**config.mk**
```make
export PLATFORM = asap7
export DESIGN_NAME = wb_port_sequencer
export DESIGN_NICKNAME = d
export VERILOG_FILES = /design/src/rtl/wb_port_sequencer.sv
export SDC_FILE = /design/constraint.sdc
export NUM_CORES = 1
export LEC_CHECK = 0
export BUFFER_PORTS_ARGS = -buffer_cell BUFx2_ASAP7_75t_R
export CAP_MARGIN = 20
export CORE_MARGIN = 2
export CORE_UTILIZATION = 30
export CORNER = WC
export CTS_CLUSTER_SIZE = 14
export DETAILED_ROUTE_END_ITERATION = 8
export SYNTH_ARGS = -nofsm -noshare
export SYNTH_HDL_FRONTEND = slang
export SYNTH_SLANG_ARGS = --single-unit
```
**constraint.sdc**
```tcl
# times in ps, capacitances in fF
create_clock -name clk -period 1010 [get_ports clk]
set_clock_uncertainty 5 [all_clocks]
set_input_delay 151.5 -clock clk [delete_from_list [all_inputs] [get_ports clk]]
set_output_delay 151.5 -clock clk [all_outputs]
set_load 0.5 [all_outputs]
```
**src/rtl/wb_port_sequencer.sv**
```systemverilog
// Arbitrates the single register-file write port between MEM/WB writeback and a
// long-latency unit, splitting fp double results into two consecutive 32-bit writes.
module wb_port_sequencer #(
    parameter int STARVE_LIMIT = 4,
    parameter int CNT_W        = 4
) (
    input  logic        clk,
    input  logic        rst_n,
    input  logic        wb_regwrite,
    input  logic        wb_mem_read,
    input  logic [1:0]  wb_float,
    input  logic [4:0]  wb_dest,
    input  logic [31:0] wb_mem_data,
    input  logic [63:0] wb_alu_res,
    input  logic        lu_req,
    input  logic        lu_fp,
    input  logic [4:0]  lu_dest,
    input  logic [31:0] lu_data,
    output logic        lu_ack,
    output logic        stall_o,
    output logic        rf_we,
    output logic        rf_fp,
    output logic [4:0]  rf_addr,
    output logic [31:0] rf_wdata
);

    typedef enum logic {IDLE, HI} state_t;

    state_t             state_q, state_d;
    logic [CNT_W-1:0]   wait_q, wait_d;
    logic [31:0]        hi_buf_q, hi_buf_d;
    logic [4:0]         hi_addr_q, hi_addr_d;
    logic               we_q, we_d;
    logic               fp_q, fp_d;
    logic [4:0]         addr_q, addr_d;
    logic [31:0]        wdata_q, wdata_d;
    logic               ack_c, stall_c;
    logic               int_rf, pv, is_dbl, starve;
    logic [31:0]        pipe_wdata;

    always_comb begin
        int_rf     = (wb_float == 2'b00) || (wb_float == 2'b11);
        pv         = wb_regwrite && !(int_rf && (wb_dest == 5'd0));
        is_dbl     = (wb_float == 2'b10) && !wb_mem_read;
        pipe_wdata = wb_mem_read ? wb_mem_data : wb_alu_res[31:0];
        starve     = lu_req && (wait_q == CNT_W'(STARVE_LIMIT));

        state_d   = state_q;
        hi_buf_d  = hi_buf_q;
        hi_addr_d = hi_addr_q;
        we_d      = 1'b0;
        fp_d      = fp_q;
        addr_d    = addr_q;
        wdata_d   = wdata_q;
        ack_c     = 1'b0;
        stall_c   = 1'b0;

        case (state_q)
            IDLE: begin
                // A starved long-latency request beats the pipe, which must then hold.
                if (starve) begin
                    ack_c   = 1'b1;
                    we_d    = 1'b1;
                    fp_d    = lu_fp;
                    addr_d  = lu_dest;
                    wdata_d = lu_data;
                    stall_c = pv;
                end else if (pv) begin
                    we_d    = 1'b1;
                    fp_d    = !int_rf;
                    addr_d  = wb_dest;
                    wdata_d = pipe_wdata;
                    if (is_dbl) begin
                        hi_buf_d  = wb_alu_res[63:32];
                        hi_addr_d = wb_dest + 5'd1;
                        stall_c   = 1'b1;
                        state_d   = HI;
                    end
                end else if (lu_req) begin
                    ack_c   = 1'b1;
                    we_d    = 1'b1;
                    fp_d    = lu_fp;
                    addr_d  = lu_dest;
                    wdata_d = lu_data;
                end
            end
            HI: begin
                we_d    = 1'b1;
                fp_d    = 1'b1;
                addr_d  = hi_addr_q;
                wdata_d = hi_buf_q;
                state_d = IDLE;
            end
            default: state_d = IDLE;
        endcase

        // The wait counter also clears when a request vanishes without an ack.
        if (ack_c) begin
            wait_d = '0;
        end else if (lu_req) begin
            wait_d = (wait_q == CNT_W'(STARVE_LIMIT)) ? wait_q : wait_q + CNT_W'(1);
        end else begin
            wait_d = '0;
        end
    end

    always_ff @(posedge clk or negedge rst_n) begin
        if (!rst_n) begin
            state_q   <= IDLE;
            wait_q    <= '0;
            hi_buf_q  <= '0;
            hi_addr_q <= '0;
            we_q      <= 1'b0;
            fp_q      <= 1'b0;
            addr_q    <= '0;
            wdata_q   <= '0;
        end else begin
            state_q   <= state_d;
            wait_q    <= wait_d;
            hi_buf_q  <= hi_buf_d;
            hi_addr_q <= hi_addr_d;
            we_q      <= we_d;
            fp_q      <= fp_d;
            addr_q    <= addr_d;
            wdata_q   <= wdata_d;
        end
    end

    assign lu_ack   = ack_c && rst_n;
    assign stall_o  = stall_c && rst_n;
    assign rf_we    = we_q;
    assign rf_fp    = fp_q;
    assign rf_addr  = addr_q;
    assign rf_wdata = wdata_q;

endmodule

```
==> After elaboration in Yosys (flattened, before gate mapping) <==
Index checks and enable logic that the tools add are counted.
{ "totals": {"romBits": 0, "register_bits": 81, "mem_count": 0, "input_bits": 146, "latch_bits": 0, "ramBits": 0} }
{ "classes": {"n_bitwise": 2, "n_reduce_logical": 13, "shift": 0, "muxes": 29, "n_div": 0, "n_addsub": 2, "eq_ne": 5, "n_lt_le_gt_ge": 0, "n_mul": 0} }
{ "ops": {"columns": ["cell", "count"], "rows": [
  ["$mux 32", 4],
  ["$pmux 32 s2", 1],
  ["$mux 5", 3],
  ["$mux 1", 14],
  ["$mux 4", 3],
  ["$pmux 5 s2", 1],
  ["$logic_and 1x1->1", 6],
  ["$pmux 1 s2", 3],
  ["$add 5x1->5 const B", 1],
  ["$logic_not 5->1", 1],
  ["$add 4x1->4 const B", 1],
  ["$eq 2x2->1 const B", 2],
  ["$eq 4x3->1 const B", 1],
  ["$ne 4x4->1 const B", 1],
  ["$reduce_and 4->1", 1],
  ["$logic_not 1->1", 3],
  ["$ne 3x3->1 const B", 1],
  ["$logic_not 2->1", 1],
  ["$not 1->1", 2],
  ["$logic_or 1x1->1", 1]
]} }

==> Depth between registers and ports, before layout <==
Gate-level depths: netlist of the first run.
{ "logic_depth": {"ltp_word": 9, "mapped_depth": 7} }

==> Worst setup path before layout of the first run <==
No wires, ideal clock.
{ "synth_path": {"kind": "input-to-output", "start": "input lu_req", "end": "output stall_o", "arrival_time_ps": 382.9, "path_stages": 5, "path_buffers": 1, "t_required_ps": 853.5, "slack_ps": 470.6, "path_cell_list": "BUFx2 -> AND4x1 -> NAND2x1 -> NAND2x1 -> AND5x1"} }
{ "synth_via": {"elab_chain_len": 4} }
{ "synth_rtl": {"columns": ["element", "line_no", "text"], "rows": [
  ["start: declaration", "15", "input logic lu_req,"],
  ["$logic_and 1x1->1", "46", "starve = lu_req && (wait_q == CNT_W'(STARVE_LIMIT));"],
  ["$mux 1", "61", "if (starve) begin"],
  ["$mux 1", "58", "case (state_q)"],
  ["$logic_and 1x1->1", "130", "assign stall_o = stall_c && rst_n;"],
  ["end: declaration", "20", "output logic stall_o,"]
]} }
No other way between the ends.

==> Final worst setup path of the first run <==
{ "layout_path": {"start": "register state_q", "end": "output lu_ack"} }
{ "layout_via": {"elab_chain_len": 2} }
{ "layout_rtl": {"columns": ["element", "line_no", "text"], "rows": [
  ["start: declaration", "29", "state_t state_q, state_d;"],
  ["start signal: assignment", "118", "state_q <= state_d;"],
  ["$mux 1", "58", null],
  ["$logic_and 1x1->1", "129", "assign lu_ack = ack_c && rst_n;"],
  ["end: declaration", "19", "output logic lu_ack,"]
]} }
No other way between the ends.

==> flow_summary.json, run 1 <==
{
  "numPortBuffers": 186,
  "post_synth_instance_area_um2": 76.06,
  "fillerInstances": 1320,
  "diodes": 0,
  "dieArea_um2": 396.9,
  "insertion_delay_to_the_later_sink_of_the_worst_skew_pair_ps": 95,
  "critPathMaxFanout": 41,
  "number_of_cts_inserted_buffers": 9,
  "synth.top_cell.area_share": 0.4037,
  "global_route_wire_length_before_repair_mm": 3.389,
  "gr-usage-all-layers": 0.06996,
  "worst_hold_path_type": "input port to async pin",
  "preCtsSetupSlack_ps": 278.6,
  "yosys-top-cells-area": "DFFASRHQNx1_ASAP7_75t_R, OA31x2_ASAP7_75t_R, AO21x1_ASAP7_75t_R",
  "worstPathBufferInverterCount": 2,
  "synth_cell_type_count": 31,
  "critical_path_class": "flip-flop to output port",
  "synthCells": 545,
  "max-clock-path-buffers": 2,
  "critical_path.cell_chain": "INVx2, AO21x1, NOR2x1, BUFx2",
  "max_cap_viol_count": 0,
  "path_delay_family": "buffers and inverters",
  "first_global_vias": 5625,
  "num_io_pins": 187,
  "vias_per_cell": 7.103,
  "layout_worst_path_cycle_share": 0.6942,
  "post_cts.repair.setup_buffers": 0,
  "end_kind": "output port",
  "share_of_synthesized_cell_area_in_and_or_nand_and_nor_gates": 0.1071,
  "setup_violations": 0,
  "achievable-frequency_mhz": 1426,
  "power_density_nw_per_um2": 2048,
  "h-tree-depth": 3,
  "synth_comb_area_leader": "compound AO/OA/AOI/OAI gates",
  "stdcell_count": 901,
  "post_cts_clock_slew_at_the_launch_and_capture_registers_of_the_worst_setup_and_hold_paths_ps": 39,
  "synth-xor-area-share": 0.01265,
  "crit_required_ps": 854,
  "initial_core_util": 0.3070,
  "ir_drop_mv": 0.5949,
  "areaGrowthSynthToFinish_pct": 24.98,
  "detail_route.iter0.violations": 154,
  "finalHoldWorstSlack_ps": 66.70,
  "postLayoutSetupSlackWorst_ps": 308.9,
  "clk_sink_count": 81,
  "worstPathArrival_ps": 545,
  "nature_of_the_critical_path_startpoint": "flip-flop",
  "grt_setup_unrepaired": "false",
  "synth.largest_area_cell": "DFFASRHQNx1_ASAP7_75t_R",
  "postSynthRegisterBits": 81,
  "synth-seq-area-share": 0.4037,
  "layout-drive-gt1-share": 0.4726,
  "drc": 0,
  "timing.final.hold_violations": 0,
  "detailroute.via_count": 6400,
  "clock_tree_from_tritoncts": "built",
  "grt_start_max_net_pins": 49,
  "synth_adder_area_share": 0,
  "timing_max_transition_violations_final": 0,
  "wl_per_cell_um": 2.654,
  "clock_tree.root_cell": "BUFx4_ASAP7_75t_R",
  "floorplan.core_area_um2": 247.8,
  "final_core_utilization": 0.3837,
  "post_synth.cell_area_avg_um2": 0.1396,
  "synth-warning-count": 1,
  "cts-resized-gates": 0,
  "design.final.nets": 926,
  "run_status": "completed",
  "worst-r2r-setup-slack_ps": 314,
  "dr.pass1.iters": 4,
  "worst-slew-pin-transition_ps": 240.3,
  "place_inst": 885,
  "timing.critical_path.slowest_cell_delay_ps": 168,
  "setup_total_negative_slack_ps": 0,
  "leakage_nw": 873.7,
  "die_h_um": 19.92,
  "max-slew-margin-rel": 0.2490,
  "gp_routability_congestion": 0.5451,
  "die_width_um": 19.92,
  "synth-compound-area-share": 0.3747,
  "finalWirelength_mm": 2.391,
  "half_perimeter_wire_length_of_the_detailed_placement_result_mm": 1.761,
  "number_of_hold_buffers_added_after_cts": 0,
  "drtAntennaViolNets": 0,
  "period_needed_ps": 701.1,
  "grt_overflow_total": 0,
  "crit_path_top_delay_cell": "DFFASRHQNx1_ASAP7_75t_R",
  "std_cell_rows": 58
}
-- power breakdown --
group          internal [mW]  switching, mW
combinational         0.0342         0.0280
sequential            0.0798        0.00385
clock                 0.0217         0.0262
total                  0.136         0.0581
-- path summary, 6_finish.rpt --
| path | startpoint | endpoint | cells after the start |
|---|---|---|---|
| max in group asynchronous | rst_n | hi_buf_q[2] | 2 |
| worst max-delay path | state_q | lu_ack | 4 |
| worst min-delay path | rst_n | hi_buf_q[18] | 1 |
| worst max register to register | state_q | rf_wdata[4] | 5 |
| min in group clk | wb_dest[0] | hi_addr_q[0] | 2 |
| worst min register to register | rf_addr[1] | rf_addr[1] | 1 |
-- final cells by class --
type                       count  area, um^2  share of cell area
tap                          116       3.383             0.03558
clock inverter                 4      0.3062            0.003221
multi-input combinational    329       37.63              0.3959
clock buffer                  12       1.443             0.01518
sequential                    81       30.71              0.3230
timing repair buffer         196       14.43              0.1518
tie                           81       3.543             0.03727
inverter                      82       3.616             0.03804
-- cells by family (layout without fill, tap and decap cells) --
family          after synthesis  in the layout
simple gates                 91             91
compound gates              232            232
buf+inv                     134            294
other cells                   1             81
xor+xnor                      6              6
flops                        81             81
-- state kept, by name, summed over array words and instances (netlist names) --
signal,flops
hi_buf_q,32
rf_wdata,32
hi_addr_q,5
rf_addr,5
wait_q,4
rf_fp,1
rf_we,1
state_q,1
-- worst register-to-register path: stages (launching register included) --
cell	delay (ps)
DFFASRHQNx1_ASAP7_75t_R	170
INVx2_ASAP7_75t_R	133
OR4x1_ASAP7_75t_R	96
NAND2x1_ASAP7_75t_R	101
BUFx6f_ASAP7_75t_R	85
OA31x2_ASAP7_75t_R	77
-- cells in the final DEF, fill, tap and decap left out, types with 6 or more instances in the layout --
cell type and n:
NAND2x1_ASAP7_75t_R 6, BUFx2_ASAP7_75t_R 193, OR3x1_ASAP7_75t_R 36, OA211x2_ASAP7_75t_R 36
AND2x2_ASAP7_75t_R 33, INVx1_ASAP7_75t_R 80, OA21x2_ASAP7_75t_R 39, AOI21x1_ASAP7_75t_R 8
BUFx4_ASAP7_75t_R 10, DFFASRHQNx1_ASAP7_75t_R 81, AO21x1_ASAP7_75t_R 70, TIEHIx1_ASAP7_75t_R 81
AO32x1_ASAP7_75t_R 34, OA31x2_ASAP7_75t_R 36
-- Yosys cell counts --
master                   instances
XOR2x2_ASAP7_75t_R               4
AO22x1_ASAP7_75t_R               2
AND2x2_ASAP7_75t_R              33
AO31x2_ASAP7_75t_R               1
TIEHIx1_ASAP7_75t_R              1
OR5x1_ASAP7_75t_R                1
OA31x2_ASAP7_75t_R              36
AO21x1_ASAP7_75t_R              71
OAI21x1_ASAP7_75t_R              2
INVx1_ASAP7_75t_R               82
NAND3x1_ASAP7_75t_R              1
BUFx2_ASAP7_75t_R               44
BUFx6f_ASAP7_75t_R               3
NAND2x1_ASAP7_75t_R              6
OR4x1_ASAP7_75t_R                1
BUFx3_ASAP7_75t_R                4
AND4x1_ASAP7_75t_R               3
AND3x1_ASAP7_75t_R               4
AOI21x1_ASAP7_75t_R              8
AOI22x1_ASAP7_75t_R              1
OA21x2_ASAP7_75t_R              39
AO32x1_ASAP7_75t_R              34
BUFx4f_ASAP7_75t_R               1
NOR2x1_ASAP7_75t_R               2
XNOR2x2_ASAP7_75t_R              2
AO211x2_ASAP7_75t_R              2
AND5x1_ASAP7_75t_R               1
DFFASRHQNx1_ASAP7_75t_R         81
OA211x2_ASAP7_75t_R             36
OR3x1_ASAP7_75t_R               36
OR2x2_ASAP7_75t_R                3
-- routing by layer --
metal | GRT usage | up-vias | wire [um]
M5 | 0.03610 | 0 | 206
M7 | 0 | - | 0
M1 | - | 2325 | -
M3 | 0.1349 | 438 | 1077
M4 | 0.02405 | 141 | 243
M6 | 0 | 0 | 0
M2 | 0.1487 | 3496 | 864
-- per-stage QoR --
step	instance area, um^2	power (mW)
2_1_floorplan	79.56	0.1292
5_1_grt	95.06	0.2021
3_5_place_dp	93.31	0.1488
4_1_cts	95.06	0.1960
3_3_place_gp	93.31	0.1484
6_report	95.06	0.1947
No activity file was read; power rests on OpenSTA's default activity.
==> run 2: changes to the inputs <==
Clock period 1010 ps to 700 ps, I/O delays scaled along.
==> flow_summary.json, run 2 (synthesized netlist as in run 1, its figures left out) <==
{
  "fin_area_um2": 95.21,
  "grt_overflow_total": 0,
  "p_seq_frac": 0.437,
  "critical_path_class": "flip-flop to output port",
  "grt_start_max_net_pins": 47,
  "clk_sink_count": 81,
  "power.switching_uw": 82.33,
  "cts-resized-gates": 0,
  "max-clock-path-buffers": 2,
  "drtAntennaViolNets": 0,
  "layout_worst_path_cycle_share": 0.8173,
  "period_needed_ps": 572.1,
  "ir_drop_mv": 0.8349,
  "design.final.nets": 931,
  "endpoint": "stall_o",
  "numPortBuffers": 186,
  "timing.final.hold_violations": 0,
  "initial_core_util": 0.3070,
  "global_route_wire_length_before_repair_mm": 3.515,
  "dieArea_um2": 396.9,
  "cell_internal_pwr_uw": 193.4,
  "max_cap_viol_count": 0,
  "path_delay_family": "simple AND/OR/NAND/NOR gates",
  "finalHoldWorstSlack_ps": 27.37,
  "power_frac_comb": 0.329,
  "vias_per_cell": 7.075,
  "wl_per_cell_um": 2.713,
  "place_inst": 890,
  "number_of_cts_inserted_buffers": 9,
  "clock_tree.root_cell": "BUFx4_ASAP7_75t_R",
  "crit_path_top_delay_cell": "DFFASRHQNx1_ASAP7_75t_R",
  "m2_length_um": 907,
  "floorplan.core_area_um2": 247.8,
  "std_cell_rows": 58,
  "max-slew-margin-rel": 0.2734,
  "layout.cells.most_common_list": "BUFx2_ASAP7_75t_R, DFFASRHQNx1_ASAP7_75t_R, TIEHIx1_ASAP7_75t_R",
  "nature_of_the_critical_path_startpoint": "flip-flop",
  "m3RoutedLength_mm": 1.076,
  "layout-drive-gt1-share": 0.4753,
  "dr.pass1.iters": 4,
  "run_status": "completed",
  "grt_setup_unrepaired": "false",
  "clk_pwr_share": 0.234,
  "power_density_nw_per_um2": 2906,
  "r2r_start": "wait_q[0]",
  "end_kind": "output port",
  "detailroute.via_count": 6403,
  "setup_violations": 0,
  "worstPathBufferInverterCount": 1,
  "half_perimeter_wire_length_of_the_detailed_placement_result_mm": 1.803,
  "critPathMaxFanout": 5,
  "timing.critical_path.slowest_cell_delay_ps": 114,
  "worstPathArrival_ps": 462,
  "detail_route.iter0.violations": 120,
  "clock_tree_from_tritoncts": "built",
  "critical_path.reg2reg.endpoint": "hi_buf_q[17]",
  "rr_worst_depth": 5,
  "detailroute.wirelength.m4_um": 239,
  "diodes": 0,
  "crit_cells": 5,
  "number_of_hold_buffers_added_after_cts": 0,
  "power_switching_share": 0.2976,
  "timing_max_transition_violations_final": 0,
  "post_cts_clock_slew_at_the_launch_and_capture_registers_of_the_worst_setup_and_hold_paths_ps": 38,
  "critical_path.cell_chain": "AND4x1, NAND2x1, NAND2x1, AND5x1, BUFx2",
  "worst-slew-pin-transition_ps": 232.5,
  "setup_total_negative_slack_ps": 0,
  "worst_hold_path_type": "input port to async pin",
  "num_io_pins": 187,
  "finalWirelength_mm": 2.455,
  "placed_cell_area_um2": 93.63,
  "post-layout-total-power_uw": 276.6,
  "leakage_nw": 876.4,
  "first_global_vias": 5840,
  "areaGrowthSynthToFinish_pct": 25.17,
  "achievable-frequency_mhz": 1748,
  "crit_required_ps": 590,
  "drc": 0,
  "die_h_um": 19.92,
  "post_cts.repair.setup_buffers": 0,
  "h-tree-depth": 3,
  "gr-usage-all-layers": 0.07297,
  "gp_routability_congestion": 0.5427,
  "mostFrequentLayoutCell": "BUFx2_ASAP7_75t_R",
  "die_width_um": 19.92,
  "worst-r2r-setup-slack_ps": 194,
  "critical_path.startpoint": "wait_q[0]",
  "stdcell_count": 905,
  "insertion_delay_to_the_later_sink_of_the_worst_skew_pair_ps": 93,
  "worst_path_most_repeated_cell": "NAND2x1_ASAP7_75t_R"
}
==> run 2: layer usage <==
| metal | track usage | share of wire | vias up |
|---|---|---|---|
| M7 | 0 | 0 | - |
| M4 | 0.02454 | 0.097 | 144 |
| M5 | 0.04261 | 0.094 | 0 |
| M6 | 0 | 0 | 0 |
| M3 | 0.1360 | 0.44 | 430 |
| M1 | - | - | 2334 |
| M2 | 0.1568 | 0.37 | 3495 |
==> run 2: power groups by stage <==
| stage | Clock, mW | Sequential [mW] | Combinational [mW] |
|---|---|---|---|
| floorplan | 0 | 0.123 | 0.0631 |
| global placement | 0 | 0.123 | 0.0908 |
| detailed placement | 0 | 0.124 | 0.0911 |
| CTS | 0.0665 | 0.121 | 0.0916 |
| global route | 0.0695 | 0.122 | 0.0962 |
| finish | 0.0648 | 0.121 | 0.0909 |
==> run 2: per-stage QoR <==
stage	worst slack [ps]	utilization
detailed placement	164.5	0.3779
global placement	166.8	0.3779
finish	127.9	0.3843
global route	102.9	0.3843
floorplan	243.6	-
CTS	122.7	0.3843
==> run 2: worst min-delay path by stage <==
stage / to / slack [ps] / cells after the start
final: hi_buf_q[21] / 27 / 1
after global routing: hi_addr_q[0] / 24 / 2
after CTS: hi_addr_q[0] / 25 / 2
after detailed placement: rf_addr[1] / 80 / 1
after global placement: rf_addr[1] / 79 / 1
after floorplan: hi_addr_q[0] / 72 / 0
==> run 2: cell type report <==
cell class	instances	area (um^2)
Fill cell	1303	152.6
Multi-Input combinational cell	329	37.63
Sequential cell	81	30.71
Timing Repair Buffer	201	14.76
Inverter	82	3.616
Tie cell	81	3.543
Tap cell	116	3.383
Clock buffer	13	1.414
Clock inverter	2	0.1604
==> run 2: worst register-to-register path, stage by stage (launching register included) <==
cell and delay, ps:
DFFASRHQNx1_ASAP7_75t_R 114, AND4x1_ASAP7_75t_R 80, AO21x2_ASAP7_75t_R 73, BUFx2_ASAP7_75t_R 102, OR3x1_ASAP7_75t_R 72, OA21x2_ASAP7_75t_R 31
==> run 3: changes to the inputs <==
Clock period 700 ps to 480 ps, I/O delays scaled along.
==> flow_summary.json, run 3 (synthesized netlist as in run 1, its figures left out) <==
{
  "critPathMaxFanout": 5,
  "die_h_um": 19.92,
  "crit_cells": 5,
  "crit_path_top_delay_cell": "DFFASRHQNx1_ASAP7_75t_R",
  "detailroute.wirelength.m4_um": 265,
  "worst_hold_path_type": "input port to flip-flop",
  "max_cap_viol_count": 0,
  "diodes": 0,
  "setup_violations": 0,
  "gp_routability_congestion": 0.5528,
  "timing.final.hold_violations": 0,
  "vias_per_cell": 7.105,
  "footprint_of_the_multi_input_gates_um2": 37.70,
  "post_cts_clock_slew_at_the_launch_and_capture_registers_of_the_worst_setup_and_hold_paths_ps": 37,
  "dr.pass1.iters": 4,
  "first_global_vias": 5952,
  "clock_tree.root_cell": "BUFx4_ASAP7_75t_R",
  "numPortBuffers": 186,
  "layout-drive-gt1-share": 0.4976,
  "post-layout-total-power_uw": 408.4,
  "path_delay_family": "simple AND/OR/NAND/NOR gates",
  "achievable-frequency_mhz": 2148,
  "die_width_um": 19.92,
  "finalWirelength_mm": 2.484,
  "wl_per_cell_um": 2.660,
  "rr_worst_depth": 5,
  "global_route_wire_length_before_repair_mm": 3.571,
  "max-clock-path-buffers": 2,
  "setup_total_negative_slack_ps": 0,
  "grt_overflow_total": 0,
  "power_density_nw_per_um2": 4176,
  "grt_start_max_net_pins": 71,
  "finalHoldWorstSlack_ps": 15.02,
  "crit_required_ps": 403,
  "run_status": "completed",
  "design.final.nets": 959,
  "timing_max_transition_violations_final": 0,
  "floorplan.core_area_um2": 247.8,
  "m2_length_um": 882,
  "period_needed_ps": 465.6,
  "max-slew-margin-rel": 0.3078,
  "end_kind": "output port",
  "layout_worst_path_cycle_share": 0.9700,
  "mostFrequentLayoutCell": "BUFx2_ASAP7_75t_R",
  "half_perimeter_wire_length_of_the_detailed_placement_result_mm": 1.853,
  "critical_path_class": "flip-flop to output port",
  "grt_setup_unrepaired": "true",
  "detail_route.iter0.violations": 188,
  "gr-usage-all-layers": 0.07391,
  "leakage_nw": 930.6,
  "fillerInstances": 1327,
  "areaGrowthSynthToFinish_pct": 28.58,
  "clock_tree_from_tritoncts": "built",
  "critical_path.cell_chain": "AND4x2, NAND2x2, NAND2x1, AND5x1, BUFx3",
  "worstPathBufferInverterCount": 1,
  "drtAntennaViolNets": 0,
  "timing.critical_path.slowest_cell_delay_ps": 94,
  "clk_sink_count": 81,
  "dieArea_um2": 396.9,
  "num_io_pins": 187,
  "nature_of_the_critical_path_startpoint": "flip-flop",
  "m3RoutedLength_mm": 1.099,
  "detailroute.via_count": 6636,
  "number_of_cts_inserted_buffers": 9,
  "h-tree-depth": 3,
  "final_core_utilization": 0.3947,
  "layout.cells.most_common_list": "BUFx2_ASAP7_75t_R, DFFASRHQNx1_ASAP7_75t_R, TIEHIx1_ASAP7_75t_R",
  "worst-slew-pin-transition_ps": 221.5,
  "hold_path_depth": 3,
  "seqCellArea_um2": 30.71,
  "ir_drop_mv": 1.287,
  "drc": 0,
  "initial_core_util": 0.3070,
  "worstPathArrival_ps": 389,
  "std_cell_rows": 58,
  "insertion_delay_to_the_later_sink_of_the_worst_skew_pair_ps": 94
}
==> run 3: cell types whose count changed in the layout (fill, tap and decap cells not counted), sizes merged <==
cell,delta
BUF,+29
==> run 3: worst register-to-register path, delay by kind of cell (launching register included) <==
family	cells	stage delay, ps
flops	1	114
buf+inv	2	134
simple gates	1	45
compound gates	2	102
==> run 3: path summary, 6_finish.rpt <==
path                            slack (ps)            to       start
worst max register to register          50   rf_wdata[4]     state_q
worst min register to register          78    rf_addr[1]  rf_addr[1]
worst max-delay path                    14       stall_o   wait_q[1]
max in group asynchronous              332  hi_buf_q[30]       rst_n
min in group asynchronous               34  hi_buf_q[24]       rst_n
worst min-delay path                    15  hi_addr_q[4]  wb_dest[4]
==> run 3: report_power, final <==
part	switching, mW	internal [mW]
Sequential	0.00800	0.168
Combinational	0.0606	0.0741
Clock	0.0534	0.0434
==> run 3: what timing repair did <==
item | in CTS | in global routing
pin swaps | 1 | 4
endpoints found under the hold margin | 11 | 0
hold buffers | 2 | 0
setup buffers | 2 | 8
endpoints found under the setup margin | 2 | 2
resized for setup | 4 | 2
==> run 3: routing by layer <==
metal / global-route usage / up-vias / part of all wire
M2: 0.1562 / 3633 / 0.36
M5: 0.04362 / 0 / 0.095
M3: 0.1372 / 462 / 0.44
M7: 0 / - / 0
M6: 0 / 0 / 0
M4: 0.02801 / 150 / 0.11
M1: - / 2391 / -
==> run 3: layout make-up <==
cell class	instances	share of cell area
clock buffer	14	0.01521
timing repair buffer	229	0.1756
clock inverter	2	0.001491
tap	116	0.03459
inverter	82	0.03742
tie	81	0.03623
multi-input combinational	329	0.3855
sequential	81	0.3140
==> run 3: metrics by stage <==
stage	std cells	cell area, um^2	setup slack [ps]
final	934	97.80	14.38
after floorplan	625	79.56	56.63
after CTS	926	97.19	-2.123
after global routing	934	97.80	-3.514
after global placement	907	95.24	24.03
after detailed placement	907	95.24	21.76
